`src/rtl/ps2_pkg.sv`:
```
// ps2_pkg: shared definitions for the PS/2 host transmitter (and receiver).
//   - FSM state encodings (legacy-compatible localparam constants)
//   - common keyboard command / response bytes
//   - line indices for the clock/data synchronizer array
//   - odd_parity(): PS/2 frame parity bit for a data byte
package ps2_pkg;

    typedef logic [2:0] state_t;

    localparam state_t ST_IDLE    = 3'd0;
    localparam state_t ST_INHIBIT = 3'd1;
    localparam state_t ST_REQ     = 3'd2;
    localparam state_t ST_SHIFT   = 3'd3;
    localparam state_t ST_WAITHI  = 3'd4;

    localparam logic [7:0] CMD_SET_LED = 8'hED;
    localparam logic [7:0] CMD_RESET   = 8'hFF;
    localparam logic [7:0] CMD_ENABLE  = 8'hF4;
    localparam logic [7:0] RSP_ACK     = 8'hFA;

    localparam int NUM_LINES = 2;
    localparam int LINE_CLK  = 0;
    localparam int LINE_DATA = 1;

    // Odd parity: the returned bit makes the total count of ones (data + parity) odd.
    function automatic logic odd_parity(input logic [7:0] b);
        return ~^b;
    endfunction

endpackage

```
`src/rtl/ps2_line_sync.sv`:
```
// ps2_line_sync: 3-flop synchronizer for one raw PS/2 pin plus a falling-edge pulse.
// Shareable with the PS/2 receiver.
//   clk    in  system clock
//   rst    in  synchronous reset, active-high
//   pin    in  raw asynchronous PS/2 pin
//   level  out synchronized line level
//   fall   out one-cycle pulse per falling edge of the synchronized line
module ps2_line_sync (
    input  logic clk,
    input  logic rst,
    input  logic pin,
    output logic level,
    output logic fall
);

    logic [2:0] sync;

    // Reset to the idle (released, pulled-up) level so leaving reset never
    // produces a spurious falling edge.
    always_ff @(posedge clk) begin
        if (rst) sync <= 3'b111;
        else     sync <= {sync[1:0], pin};
    end

    assign level = sync[1];
    assign fall  = sync[2] & ~sync[1];

endmodule

```
`src/rtl/ps2_host_tx.sv`:
```
// ps2_host_tx: host-to-device PS/2 transmitter. Sends one command byte to the
// keyboard over the open-drain clock/data lines (inhibit, request-to-send,
// 11 device-clocked bits, ACK check).
//   clk, rst      system clock, synchronous active-high reset
//   tx_valid/tx_data/tx_ready   byte request handshake (accepted in IDLE only)
//   busy          high from accept until back in IDLE; receiver ignores the bus then
//   done / err    one-cycle pulses: ACKed transfer / NACK or timeout
//   ps2_clk_in, ps2_data_in     raw pins
//   ps2_clk_oe, ps2_data_oe     1 = pull line low, 0 = release
// Build option: define PS2_TX_RETRY_EN to retry a NACKed or timed-out byte up
// to two more times before reporting err.
module ps2_host_tx
    import ps2_pkg::*;
#(
    parameter int INHIBIT_CYC = 5000,
    parameter int TIMEOUT_CYC = 1000000
) (
    input  logic       clk,
    input  logic       rst,
    input  logic       tx_valid,
    input  logic [7:0] tx_data,
    output logic       tx_ready,
    output logic       busy,
    output logic       done,
    output logic       err,
    input  logic       ps2_clk_in,
    input  logic       ps2_data_in,
    output logic       ps2_clk_oe,
    output logic       ps2_data_oe
);

    // One counter serves both the inhibit interval and the transfer timeout;
    // the two never overlap.
    localparam int CNT_MAX = (INHIBIT_CYC > TIMEOUT_CYC) ? INHIBIT_CYC : TIMEOUT_CYC;
    localparam int CNT_W   = $clog2(CNT_MAX + 1);
    localparam logic [CNT_W-1:0] INH_LAST = CNT_W'(INHIBIT_CYC - 1);
    localparam logic [CNT_W-1:0] TMO_LAST = CNT_W'(TIMEOUT_CYC - 1);

    logic [NUM_LINES-1:0] pins, lvl, fall;

    assign pins[LINE_CLK]  = ps2_clk_in;
    assign pins[LINE_DATA] = ps2_data_in;

    for (genvar i = 0; i < NUM_LINES; i++) begin : g_sync
        ps2_line_sync u_sync (
            .clk   (clk),
            .rst   (rst),
            .pin   (pins[i]),
            .level (lvl[i]),
            .fall  (fall[i])
        );
    end

    // Data-line edges matter only to the receiver.
    logic unused_data_fall;
    assign unused_data_fall = fall[LINE_DATA];

    state_t           state;
    logic [CNT_W-1:0] cnt;
    logic [3:0]       k;        // device clock falls seen in SHIFT
    logic [7:0]       shreg;
    logic             par;
    logic             ack;
`ifdef PS2_TX_RETRY_EN
    logic [1:0]       tries;
`endif

    logic in_flight, timeout, finish, clk_fall, data_s;

    assign clk_fall  = fall[LINE_CLK];
    assign data_s    = lvl[LINE_DATA];
    assign in_flight = (state == ST_REQ) || (state == ST_SHIFT) || (state == ST_WAITHI);
    assign timeout   = in_flight && (cnt == TMO_LAST);
    assign finish    = (state == ST_WAITHI) && lvl[LINE_CLK] && data_s;

    assign tx_ready = (state == ST_IDLE);
    assign busy     = ~tx_ready;

    always_ff @(posedge clk) begin
        if (rst) begin
            state       <= ST_IDLE;
            cnt         <= '0;
            k           <= '0;
            shreg       <= '0;
            par         <= 1'b0;
            ack         <= 1'b0;
            ps2_clk_oe  <= 1'b0;
            ps2_data_oe <= 1'b0;
            done        <= 1'b0;
            err         <= 1'b0;
`ifdef PS2_TX_RETRY_EN
            tries       <= '0;
`endif
        end else begin
            done <= 1'b0;
            err  <= 1'b0;
            // Timeout is checked first so it wins over a fall in the same cycle.
            if (timeout || (finish && !ack)) begin
`ifdef PS2_TX_RETRY_EN
                if (tries != 2'd2) begin
                    tries       <= tries + 2'd1;
                    cnt         <= '0;
                    ps2_clk_oe  <= 1'b1;
                    ps2_data_oe <= 1'b0;
                    state       <= ST_INHIBIT;
                end else begin
                    err         <= 1'b1;
                    cnt         <= '0;
                    ps2_clk_oe  <= 1'b0;
                    ps2_data_oe <= 1'b0;
                    state       <= ST_IDLE;
                end
`else
                err         <= 1'b1;
                cnt         <= '0;
                ps2_clk_oe  <= 1'b0;
                ps2_data_oe <= 1'b0;
                state       <= ST_IDLE;
`endif
            end else if (finish) begin
                done  <= 1'b1;
                cnt   <= '0;
                state <= ST_IDLE;
            end else begin
                case (state)
                    ST_IDLE: begin
                        if (tx_valid) begin
                            shreg       <= tx_data;
                            par         <= odd_parity(tx_data);
                            cnt         <= '0;
                            ps2_clk_oe  <= 1'b1;
                            ps2_data_oe <= 1'b0;
                            state       <= ST_INHIBIT;
`ifdef PS2_TX_RETRY_EN
                            tries       <= '0;
`endif
                        end
                    end
                    ST_INHIBIT: begin
                        if (cnt == INH_LAST) begin
                            // Release clock and pull data low (start bit) together.
                            cnt         <= '0;
                            ps2_clk_oe  <= 1'b0;
                            ps2_data_oe <= 1'b1;
                            state       <= ST_REQ;
                        end else begin
                            cnt <= cnt + 1'b1;
                        end
                    end
                    ST_REQ: begin
                        cnt   <= cnt + 1'b1;
                        k     <= '0;
                        state <= ST_SHIFT;
                    end
                    ST_SHIFT: begin
                        cnt <= cnt + 1'b1;
                        // Drive the next bit just after each fall so it is stable
                        // by the device's rising-edge sample.
                        if (clk_fall) begin
                            k <= k + 4'd1;
                            if (k < 4'd8) begin
                                ps2_data_oe <= ~shreg[k[2:0]];
                            end else if (k == 4'd8) begin
                                ps2_data_oe <= ~par;
                            end else if (k == 4'd9) begin
                                ps2_data_oe <= 1'b0;
                            end else begin
                                ack   <= ~data_s;
                                state <= ST_WAITHI;
                            end
                        end
                    end
                    ST_WAITHI: begin
                        cnt <= cnt + 1'b1;
                    end
                    default: begin
                        ps2_clk_oe  <= 1'b0;
                        ps2_data_oe <= 1'b0;
                        state       <= ST_IDLE;
                    end
                endcase
            end
        end
    end

endmodule

```
`config.mk`:
```
export PLATFORM = ihp-sg13g2
export DESIGN_NAME = ps2_host_tx
export DESIGN_NICKNAME = d
export VERILOG_FILES = /design/src/rtl/ps2_pkg.sv /design/src/rtl/ps2_line_sync.sv /design/src/rtl/ps2_host_tx.sv
export SDC_FILE = /design/constraint.sdc
export NUM_CORES = 1
export LEC_CHECK = 0
export BUFFER_PORTS_ARGS = -buffer_cell sg13g2_buf_2
export CAP_MARGIN = 0
export CORE_MARGIN = 20
export CORE_UTILIZATION = 60
export DETAILED_ROUTE_END_ITERATION = 8
export GPL_TIMING_DRIVEN = 0
export MAX_ROUTING_LAYER = Metal4
export PLACE_DENSITY = 0.82
export SKIP_CTS_REPAIR_TIMING = 1
export SYNTH_ARGS = -nofsm -noshare
export SYNTH_HDL_FRONTEND = slang
export SYNTH_SLANG_ARGS = --single-unit
```
`constraint.sdc`:
```
create_clock -name clk -period 2.3 [get_ports clk]
set_clock_uncertainty 0.1 [all_clocks]
set_input_delay 0.23 -clock clk [delete_from_list [all_inputs] [get_ports clk]]
set_output_delay 0.23 -clock clk [all_outputs]
set_load 0.05 [all_outputs]
```
# After elaboration in Yosys (flattened, before gate mapping)
# Cells that the tools add are included.
# totals
out_inout_bits	6
memories	0
latchBits	0
rom_bits	0
reg_bits	46
mem_bits_rw	0
in_bits	13
# op_classes
reduce_logical	23
mux	26
n_shift	0
order_cmp	2
multipliers	0
addsub	2
n_eq_ne	15
div	0
bitwise	14
# ops
cell	count
20-bit one-hot mux with 3 select lines	1
20-bit 2-to-1 mux	2
20-bit by 1-bit adder with 20-bit output (second input constant)	1
20-bit by 13-bit == test with 1-bit output (second input constant)	1
20-bit == test (second input constant)	1
3-bit 2-to-1 mux	6
3-bit one-hot mux with 5 select lines	1
7-bit AND reduction	2
1-bit NOT	13
2-bit inequality test (second input constant)	6
4-bit AND reduction	3
1-bit 2-to-1 mux	11
4-bit == test (second input constant)	2
4-bit one-hot mux with 2 select lines	1
8-bit XNOR reduction	1
3-bit by 2-bit == test with 1-bit output (second input constant)	2
6-bit AND reduction	1
3-bit OR reduction	2
4-bit by 1-bit adder with 4-bit output (second input constant)	1
1-bit logical AND	4
3-bit by 4-bit < comparator with 1-bit output (second input constant)	1
4-bit < comparator (second input constant)	1
4-bit 2-to-1 mux	1
4-bit by 1-bit inequality test with 1-bit output (second input constant)	1
13 further kinds	16

# Logic depth before layout (Yosys ltp)
# Gate-level depths: netlist of run 1.
# logic_depth
depth_word	7
ltp_mapped	9
mapped_depth_nobuf	6

# Hierarchy
# A second synthesis of run 1 with hierarchy kept.
# hier_totals
hier_cells	290
hier_area_um2	4668.3
# modules_own_cells
module	area_per_inst_um2	cells_each	n_inst	seq_area_each_um2
ps2_host_tx	4287.3	274	1	2008.5
ps2_line_sync	190.5	8	2	147.0

# Least setup slack after synthesis of run 1
# OpenSTA, ideal clock, no wires.
# synth_path
path_type	reg-to-reg
start	reg state[2]
end	reg cnt[5]
setup_slack_ps	867
required_ps	2080
arrival_ps	1213
setup_time_ps	120
path_stages_with_launch	10
cell_sequence	dfrbpq_1 > buf_2 > or3_1 > buf_2 > inv_1 > nand2_1 > buf_1 > nand2_1 > mux2_1 > nor2_1
# synth_rtl
item	line_no	text
start: declaration	ps2_host_tx.sv:58	state_t state;
start signal: assignment	ps2_host_tx.sv:81	state <= ST_IDLE;
start signal: assignment	ps2_host_tx.sv:118	state <= ST_IDLE;
start signal: assignment	ps2_host_tx.sv:123	state <= ST_IDLE;
3-bit logical NOT (*)	n/a	
named net tx_ready	ps2_host_tx.sv:22	output logic tx_ready,
2-bit inequality test (no line) / 3-bit nonzero test (equally long branches)	n/a	
2-bit AND reduction (no line)	n/a	
end signal: assignment	ps2_host_tx.sv:147	cnt <= cnt + 1'b1;
end signal: assignment	ps2_host_tx.sv:151	cnt <= cnt + 1'b1;
end signal: assignment	ps2_host_tx.sv:156	cnt <= cnt + 1'b1;
end: declaration	ps2_host_tx.sv:59	logic [CNT_W-1:0] cnt;
# Mark *: on every way through the listed nets, which the timed path passes. The rest lies on a longest branch.
# A chain may end at the register's enable or synchronous reset.

# Worst setup path in the final report of run 1
# layout_path
start	reg cnt[0]
end	reg state[1]
# layout_between
elab_chain_len	4
# layout_rtl
item
branches (longest 4 deep; another with 20-bit by 13-bit == test with 1-bit output)
# Parallel ways; which one is timed is not known.

==> results.yml, run 1 <==
grt:
  grt_start_max_net_pins: 9
  antenna_found_initial: 0
  grt.total_usage_pct: 9.768
  grt_first_pass_wirelength_mm: 13.00
  grt.overflow.total: 0
  first_global_vias: 2142
clock_tree:
  clock_tree.buffer_depth: 2
  clk_latency_ps: 230
  worst_setup_hold_path_clk_slew_ps: 50
  tritoncts: "done"
  cts_max_level: 3
  numCtsBuffers: 9
  clock_tree.root_cell: "sg13g2_buf_4"
  cts_sinks: 46
setup_path:
  critical_path_arrival_ps: 1770
  start_kind: "register"
  critPathTopFamily: "simple AND/OR/NAND/NOR gates"
  cp-end-kind: "register"
  crit_path_frequent_cell: "sg13g2_nand3_1"
  critical_path.max_stage_delay_ps: 300
  crit_slowest_cell: "sg13g2_nand3_1"
  critPathKind: "reg -> reg"
  worst-path-max-fanout: 8
  path_buf_inv: 2
  required_ps: 2300
  cp_cell_sequence: "nand3_1, nor4_2, nand3_1, nand3_1, buf_8, buf_1, a221oi_1"
route:
  drt_drc_violations_left: 0
  routed_wirelength_mm: 7.842
  avgViaCountPerCell: 5.819
  detail_route.wl_per_cell_um: 21.19
  drtIter0Drc: 103
  antenna_violating_nets_post_route: 0
  detailroute.via_count: 2153
  drt_first_pass_iters: 4
timing:
  max_slew_margin_pct: 87.43
  drv_fanout: 0
  worst_slew_pin_slew_ps: 315.2
  setup-tns-final_ps: 0
  fin_hold_ws_ps: 66.06
  timing.final.crit_period_ps: 1773
  setup_violators_final: 0
  final_hold_viol_count: 0
  timing_max_transition_violations_final: 0
  final_critical_path_setup_slack_ps: 527.5
  final.period_utilization_pct: 77.07
  fmax_ghz: 0.5642
  grt_setup_unrepaired: "false"
yosys:
  main_area_contributors_after_synthesis: "sg13g2_dfrbpq_1, sg13g2_nand2_1, sg13g2_a21oi_1, sg13g2_nor2_1, sg13g2_nand3_1"
  seq_area_frac_synth_pct: 47.82
  post_synth_most_frequent_cells: "sg13g2_dfrbpq_1, sg13g2_nand2_1, sg13g2_a21oi_1"
  synthDominantAreaCellType: "sg13g2_dfrbpq_1"
  synth_flop_cell: "sg13g2_dfrbpq_1"
  postSynthCellCount: 286
  netlist.area_leader.share_pct: 47.82
  post_synth_instance_area_um2: 4712
  yosysUniqueCellTypes: 33
  synthesis.area_per_instance_um2: 16.48
  ys.warnings.count: 1
  yosysMostFrequentCell: "sg13g2_dfrbpq_1"
  yosys_register_bits: 46
power:
  max-vdd-ir-drop_v: 0.003151
  totalPowerFinal_mw: 1.616
  power.leakage_nw: 142.6
  powerDensity_nw_per_um2: 298.5
layout:
  final_util_pct: 73.74
  share_of_cells_above_drive_strength_1_pct: 11.89
  fin_nets: 383
  antenna_cells: 0
  flow.area_growth_from_synthesis_pct: 14.94
placement:
  pre_cts_slack_ps: 538.3
  post-dp-hpwl_mm: 6.176
  port-buffer-count: 18
  place.gp.congestion: 0.6119
floorplan:
  n_taps: 0
  fp.dieW_um: 128.6
  std_cell_rows: 22
  io-pin-count: 19
  design.die.area_um2: 16540
  initial_core_util_pct: 64.16
  die_y_um: 128.6
  core_area_um2: 7345
min_path:
  hold_wc_path_type: "in -> reg"
status:
  result_of_the_run: "finished, final reports clean"
flow_run:
  maximum_capacitance_violations: 0
-- metal layers --
metal / GRT usage (%) / routed length [µm] / part of all wire, %
Metal5: - / 0 / 0
Metal2: 19.38 / 4521 / 58
Metal4: 0 / 314 / 4.0
Metal3: 9.890 / 3006 / 38
-- layout by cell type, fill, tap and decap left out, types with 6 or more instances in the layout --
cell             netlist  final
sg13g2_dfrbpq_1       46     46
sg13g2_tiehi           1     46
sg13g2_nand2_1        43     43
sg13g2_a21oi_1        27     27
sg13g2_nor2_1         23     23
sg13g2_buf_2           4     22
sg13g2_nand3_1        18     18
sg13g2_buf_1           5     15
sg13g2_inv_1          10     12
sg13g2_o21ai_1        12     12
sg13g2_xnor2_1        11     11
sg13g2_nand4_1        10     10
sg13g2_buf_4           0      9
sg13g2_and3_1          8      8
sg13g2_nand2b_1        7      7
sg13g2_or2_1           7      7
sg13g2_xor2_1          7      7
sg13g2_mux2_1          6      6
-- where the power goes --
part	total, mW	internal [mW]	switching [mW]
Sequential	1.12	1.11	0.0126
Combinational	0.174	0.0644	0.110
Clock	0.323	0.147	0.177
-- flip-flops by register name (all words and copies together), names as in the netlist, 3 cells and up --
name,flops
state,3
cnt,20
k,4
shreg,8
g_sync.u_sync.sync,5
-- layout make-up --
cell class                 instances  area (µm²)
multi-input combinational        217        2253
sequential                        46        2253
fill                             345        1929
tie                               46       333.8
timing repair buffer              28       235.9
buffer                            12       143.3
clock buffer                       9       130.6
inverter                          10       54.43
clock inverter                     2       10.89
-- worst paths after layout --
check,from,endpoint,slack (ps),cells after the start
worst max-delay path,cnt[0]$_SDFFE_PP0P_,state[1]$_SDFFE_PP0P_,530,7
worst min-delay path,ps2_clk_in,g_sync[0].u_sync.sync[0]$_SDFF_PP1_,70,2
worst max register to register,cnt[0]$_SDFFE_PP0P_,state[1]$_SDFFE_PP0P_,530,7
worst min register to register,g_sync[0].u_sync.sync[0]$_SDFF_PP1_,g_sync[0].u_sync.sync[1]$_SDFF_PP1_,180,1
-- logic make-up (layout without fill, tap and decap cells) --
group | count (synthesis) | in the layout | synth area share [%]
compound gates | 45 | 45 | 9.318
xor+xnor | 18 | 18 | 5.545
buf+inv | 22 | 61 | 4.197
flops | 46 | 46 | 47.82
mux | 8 | 8 | 3.928
other cells | 1 | 46 | 0.1540
simple gates | 146 | 146 | 29.03
-- stage by stage --
stage,std cells,cell area (µm²)
4_1_cts,370,5416
2_1_floorplan,331,5039
5_1_grt,370,5416
3_3_place_gp,349,5202
6_report,370,5416
3_5_place_dp,359,5274
Note: power is estimated with default switching activity, not from simulation.
==> run 2: changes to the inputs <==
Settings changed: CORE_UTILIZATION 60 to 54, PLACE_DENSITY 0.82 to 0.77.
Clock period 2.3 ns to 1.5 ns, I/O delays scaled along.
==> run 2 against run 1 <==
Effect of this change: first-iteration DRC count decreased by 24%; clock-buffer cell count is the same; clock power grew 50%; design area grew 5.5%; maximum frequency increased by 23%; wire length rose by 5.0%; largest cell class unchanged.
==> results.yml, run 2 (same netlist as run 1, synthesis figures left out) <==
floorplan:
  die_y_um: 133.4
  n_taps: 0
  std_cell_rows: 24
  core_area_um2: 8448
  design.die.area_um2: 17800
  fp.dieW_um: 133.4
  initial_core_util_pct: 55.78
  io-pin-count: 19
power:
  power.net_switching_mw: 0.4542
  internal-power_mw: 2.042
  comb_power_share_pct: 11.8
  powerDensity_nw_per_um2: 436.8
  sw_frac_of_total_pct: 18.19
  pwr-share-clk_pct: 19.4
  power.leakage_nw: 197.1
  max-vdd-ir-drop_v: 0.003829
  pwr-share-seq_pct: 68.8
grt:
  groute.layer.metal2.usage_pct: 19.07
  grt_first_pass_wirelength_mm: 12.90
  antenna_found_initial: 0
  grt_use_metal4_pct: 0
  first_global_vias: 2137
  grt.overflow.total: 0
  grt_busiest_layer: "Metal2"
  grt.total_usage_pct: 9.036
  grtUsagemetal3_pct: 8.297
  grt_start_max_net_pins: 9
setup_path:
  worst-path-max-fanout: 8
  cp_cell_sequence: "buf_2, buf_4, or4_1, and4_1, buf_8, buf_4, nand4_1, xor2_1, nor2_1"
  critical_path.max_stage_delay_ps: 200
  crit_path_frequent_cell: "sg13g2_buf_4"
  critical_path_arrival_ps: 1440
  cp-end-kind: "register"
  critPathKind: "reg -> reg"
  required_ps: 1500
  start_kind: "register"
  crit_slowest_cell: "sg13g2_and4_1"
clock_tree:
  clock_tree.root_cell: "sg13g2_buf_4"
  clk_latency_ps: 230
  cts_max_level: 3
  worst_setup_hold_path_clk_slew_ps: 50
  clock_tree.buffer_depth: 2
  numCtsBuffers: 9
  tritoncts: "done"
  cts_sinks: 46
route:
  drt_first_pass_iters: 4
  drt_drc_violations_left: 0
  detailroute.via_count: 2192
  avgViaCountPerCell: 5.578
  detail_route.wl_per_cell_um: 20.94
  drtIter0Drc: 78
  antenna_violating_nets_post_route: 0
  routed_wirelength_mm: 8.231
placement:
  port-buffer-count: 18
  place.gp.congestion: 0.6112
  numPlacedInstances: 359
  post-dp-hpwl_mm: 6.300
flow_run:
  maximum_capacitance_violations: 0
layout:
  area_of_the_multi_input_gates_um2: 2268
  share_of_cells_above_drive_strength_1_pct: 14.76
  top_regs: "cnt (20), shreg (8), g_sync.u_sync.sync (5)"
  antenna_cells: 0
  mostFrequentLayoutCells: "sg13g2_dfrbpq_1, sg13g2_tiehi, sg13g2_nand2_1, sg13g2_buf_2, sg13g2_a21oi_1"
  non_filler_instance_count_after_layout: 393
  flow.area_growth_from_synthesis_pct: 21.29
  largest_register_ffs: 20
  nFillCells: 421
  fin_nets: 406
  sequential_cell_area_um2: 2253
  largest-register: "cnt"
timing:
  drv_fanout: 0
  timing_max_transition_violations_final: 0
  setup_violators_final: 0
  final_hold_viol_count: 0
  final.period_utilization_pct: 96.18
  worst_slew_pin_slew_ps: 293.3
  setup-tns-final_ps: 0
  fmax_ghz: 0.6931
  timing.final.crit_period_ps: 1443
  max_slew_margin_pct: 88.30
min_path:
  hold_wc_path_type: "in -> reg"
status:
  result_of_the_run: "finished, final reports clean"
## run 2: cell types whose count changed in the layout (fill, tap and decap cells not counted), sizes merged
| cell | delta |
|---|---|
| buf | +15 |
| dlygate4sd3 | +8 |
## run 2: power by group through the flow
stage               registers [mW]  clock network (mW)  logic (mW)
floorplan                     1.74                   0       0.182
global placement              1.74                   0       0.253
detailed placement            1.74                   0       0.265
CTS                           1.72               0.508       0.266
global route                  1.72               0.547       0.324
finish                        1.72               0.485       0.295
## run 2: per-layer routing
metal / wire length [µm] / up-vias
Metal5: 0 / -
Metal4: 282 / 0
Metal3: 2982 / 43
Metal2: 4967 / 945
Metal1: - / 1204
## run 2: cell type report
cell class,instances,share of cell area (%)
Sequential cell,46,39.43
Timing Repair Buffer,51,9.111
Clock inverter,2,0.1905
Inverter,10,0.9524
Buffer,12,2.508
Tie cell,46,5.841
Clock buffer,9,2.286
Multi-Input combinational cell,217,39.68
## run 2: worst paths after layout
check | start | end | slack [ps] | cells after the start
worst max register to register | state[2]$_SDFFE_PP0P_ | cnt[9]$_SDFFE_PP0P_ | 60 | 9
worst min register to register | g_sync[0].u_sync.sync[0]$_SDFF_PP1_ | g_sync[0].u_sync.sync[1]$_SDFF_PP1_ | 180 | 1
worst min-delay path | tx_data[0] | shreg[0]$_SDFFE_PP0P_ | 10 | 3
worst max-delay path | state[2]$_SDFFE_PP0P_ | cnt[9]$_SDFFE_PP0P_ | 60 | 9
## run 2: worst max-delay path: cells and delay by family (launching register included)
| family | cells | cell delay [ps] |
|---|---|---|
| AND/OR/NAND/NOR | 4 | 520 |
| buffers and inverters | 4 | 390 |
| flip-flops | 1 | 180 |
| XOR/XNOR | 1 | 130 |
## run 2: metrics by stage
stage / area, µm² / hold WS (ps) / worst slack [ps] / util (%) / total power [mW]
2_1_floorplan: 5039 / 155.2 / 67.14 / - / 1.923
3_3_place_gp: 5202 / 169.8 / 14.49 / 61.58 / 1.990
3_5_place_dp: 5274 / 172.1 / -237.5 / 62.44 / 2.002
4_1_cts: 5416 / -30.37 / -260.7 / 64.11 / 2.490
5_1_grt: 5715 / 14.08 / -31.24 / 67.65 / 2.588
6_report: 5715 / 13.48 / 57.28 / 67.65 / 2.496
==> run 3: changes to the inputs <==
Settings changed: MAX_ROUTING_LAYER Metal4 to default.
==> run 3 against run 2 <==
Effect of this change: core utilization is the same; clock-buffer cell count did not move; die area is the same; wire length rose by 0.51%; critical path type unchanged; hold slack better by 1.0 ps; first-iteration DRC count rose by 3.8%.
==> results.yml, run 3 (same netlist as run 1, synthesis figures left out) <==
grt:
  groute.layer.metal2.usage_pct: 18.88
  grt_use_metal4_pct: 0
  grt_first_pass_wirelength_mm: 12.83
  grtUsagemetal3_pct: 8.377
  grt_busiest_layer: "Metal2"
  grt_start_max_net_pins: 9
  antenna_found_initial: 0
  grt.overflow.total: 0
  first_global_vias: 2132
  grt.total_usage_pct: 6.456
min_path:
  worst_hold_path.num_cells: 3
  hold_wc_path_type: "in -> reg"
power:
  totalPowerFinal_mw: 2.496
  pwr-share-seq_pct: 68.8
  internal-power_mw: 2.042
  max-vdd-ir-drop_v: 0.003827
  powerDensity_nw_per_um2: 436.8
  sw_frac_of_total_pct: 18.19
  comb_power_share_pct: 11.9
  power.leakage_nw: 197.1
  power.net_switching_mw: 0.4541
  pwr-share-clk_pct: 19.4
clock_tree:
  clk_latency_ps: 230
  worst_setup_hold_path_clk_slew_ps: 50
  tritoncts: "done"
  clock_tree.buffer_depth: 2
  clock_tree.root_cell: "sg13g2_buf_4"
  numCtsBuffers: 9
  cts_sinks: 46
  cts_max_level: 3
floorplan:
  core_area_um2: 8448
  io-pin-count: 19
  initial_core_util_pct: 55.78
  n_taps: 0
  std_cell_rows: 24
  fp.dieW_um: 133.4
  design.die.area_um2: 17800
  die_y_um: 133.4
timing:
  max_slew_margin_pct: 88.23
  timing.final.crit_period_ps: 1444
  setup_violators_final: 0
  final.period_utilization_pct: 96.23
  drv_fanout: 0
  final_critical_path_setup_slack_ps: 56.49
  setup-tns-final_ps: 0
  fmax_ghz: 0.6928
  timing_max_transition_violations_final: 0
  worst_slew_pin_slew_ps: 295.0
  final_hold_viol_count: 0
placement:
  port-buffer-count: 18
  place.gp.congestion: 0.4959
  numPlacedInstances: 359
  place_area_um2: 5274
  post-dp-hpwl_mm: 6.300
  pre_cts_slack_ps: -237.5
setup_path:
  reg_to_reg_slack_setup_ps: 60
  crit_start: "state[2]$_SDFFE_PP0P_"
  critPathCapture: "cnt[9]$_SDFFE_PP0P_"
  required_ps: 1500
  critical_path.reg2reg.startpoint: "state[2]$_SDFFE_PP0P_"
  timing.rr.end: "cnt[9]$_SDFFE_PP0P_"
  worst-path-max-fanout: 8
  critPathKind: "reg -> reg"
  worst-r2r-cell-count: 9
  critical_path_arrival_ps: 1440
  start_kind: "register"
  cp-end-kind: "register"
route:
  antenna_violating_nets_post_route: 0
  avgViaCountPerCell: 5.598
  drt_first_pass_iters: 4
  detailroute.via_count: 2200
  drt_drc_violations_left: 0
  routed_wirelength_mm: 8.273
  detail_route.wl_per_cell_um: 21.05
  drtIter0Drc: 81
layout:
  mostFrequentLayoutCells: "sg13g2_dfrbpq_1, sg13g2_tiehi, sg13g2_nand2_1, sg13g2_buf_2, sg13g2_a21oi_1"
  antenna_cells: 0
  non_filler_instance_count_after_layout: 393
  largest_register_ffs: 20
  fin_nets: 406
  share_of_cells_above_drive_strength_1_pct: 14.76
  finish.instance_area_um2: 5715
  top_regs: "cnt (20), shreg (8), g_sync.u_sync.sync (5)"
  largest-register: "cnt"
  flow.area_growth_from_synthesis_pct: 21.29
status:
  result_of_the_run: "finished, final reports clean"
flow_run:
  maximum_capacitance_violations: 0
## run 3: cell counts in the layout (fill, tap and decap cells not counted)
No cell type changed its count.
## run 3: worst min path at each step
stage	startpoint	endpoint	slack, ps
3_5_place_dp	g_sync[0].u_sync.sync[0]$_SDFF_PP1_	g_sync[0].u_sync.sync[1]$_SDFF_PP1_	170
4_1_cts	ps2_data_in	g_sync[1].u_sync.sync[0]$_SDFF_PP1_	-30
5_1_grt	tx_data[3]	shreg[3]$_SDFFE_PP0P_	7
2_1_floorplan	ps2_clk_in	g_sync[0].u_sync.sync[0]$_SDFF_PP1_	160
3_3_place_gp	g_sync[0].u_sync.sync[0]$_SDFF_PP1_	g_sync[0].u_sync.sync[1]$_SDFF_PP1_	170
6_report	tx_data[3]	shreg[3]$_SDFFE_PP0P_	10
## run 3: power by group through the flow
| stage | registers, mW | clock network [mW] | logic, mW |
|---|---|---|---|
| global placement | 1.74 | 0 | 0.253 |
| global route | 1.72 | 0.548 | 0.324 |
| floorplan | 1.74 | 0 | 0.182 |
| detailed placement | 1.74 | 0 | 0.265 |
| finish | 1.72 | 0.484 | 0.296 |
| CTS | 1.72 | 0.508 | 0.266 |
## run 3: metrics by stage
stage,hold slack [ps],util [%]
5_1_grt,7.464,67.65
6_report,14.48,67.65
3_5_place_dp,172.1,62.44
4_1_cts,-30.37,64.11
3_3_place_gp,169.8,61.58
2_1_floorplan,155.2,-
## run 3: area by class of cell
class | instances | area, µm²
Clock buffer | 9 | 130.6
Tie cell | 46 | 333.8
Timing Repair Buffer | 51 | 520.7
Inverter | 10 | 54.43
Fill cell | 421 | 2732
Multi-Input combinational cell | 217 | 2268
Sequential cell | 46 | 2253
Clock inverter | 2 | 10.89
Buffer | 12 | 143.3
## run 3: metal layers
metal	vias up	share of wire [%]	routed length, µm
Metal5	-	0.27	22
Metal3	40	36	2962
Metal4	3	2.6	216
Metal1	1202	-	-
Metal2	955	61	5072
## run 3: worst max-delay path, cell delays in order, from the launching register on
cell and delay, ps:
sg13g2_dfrbpq_1 180, sg13g2_buf_2 80, sg13g2_buf_4 120, sg13g2_or4_1 120, sg13g2_and4_1 200, sg13g2_buf_8 90
sg13g2_buf_4 100, sg13g2_nand4_1 130, sg13g2_xor2_1 130, sg13g2_nor2_1 70
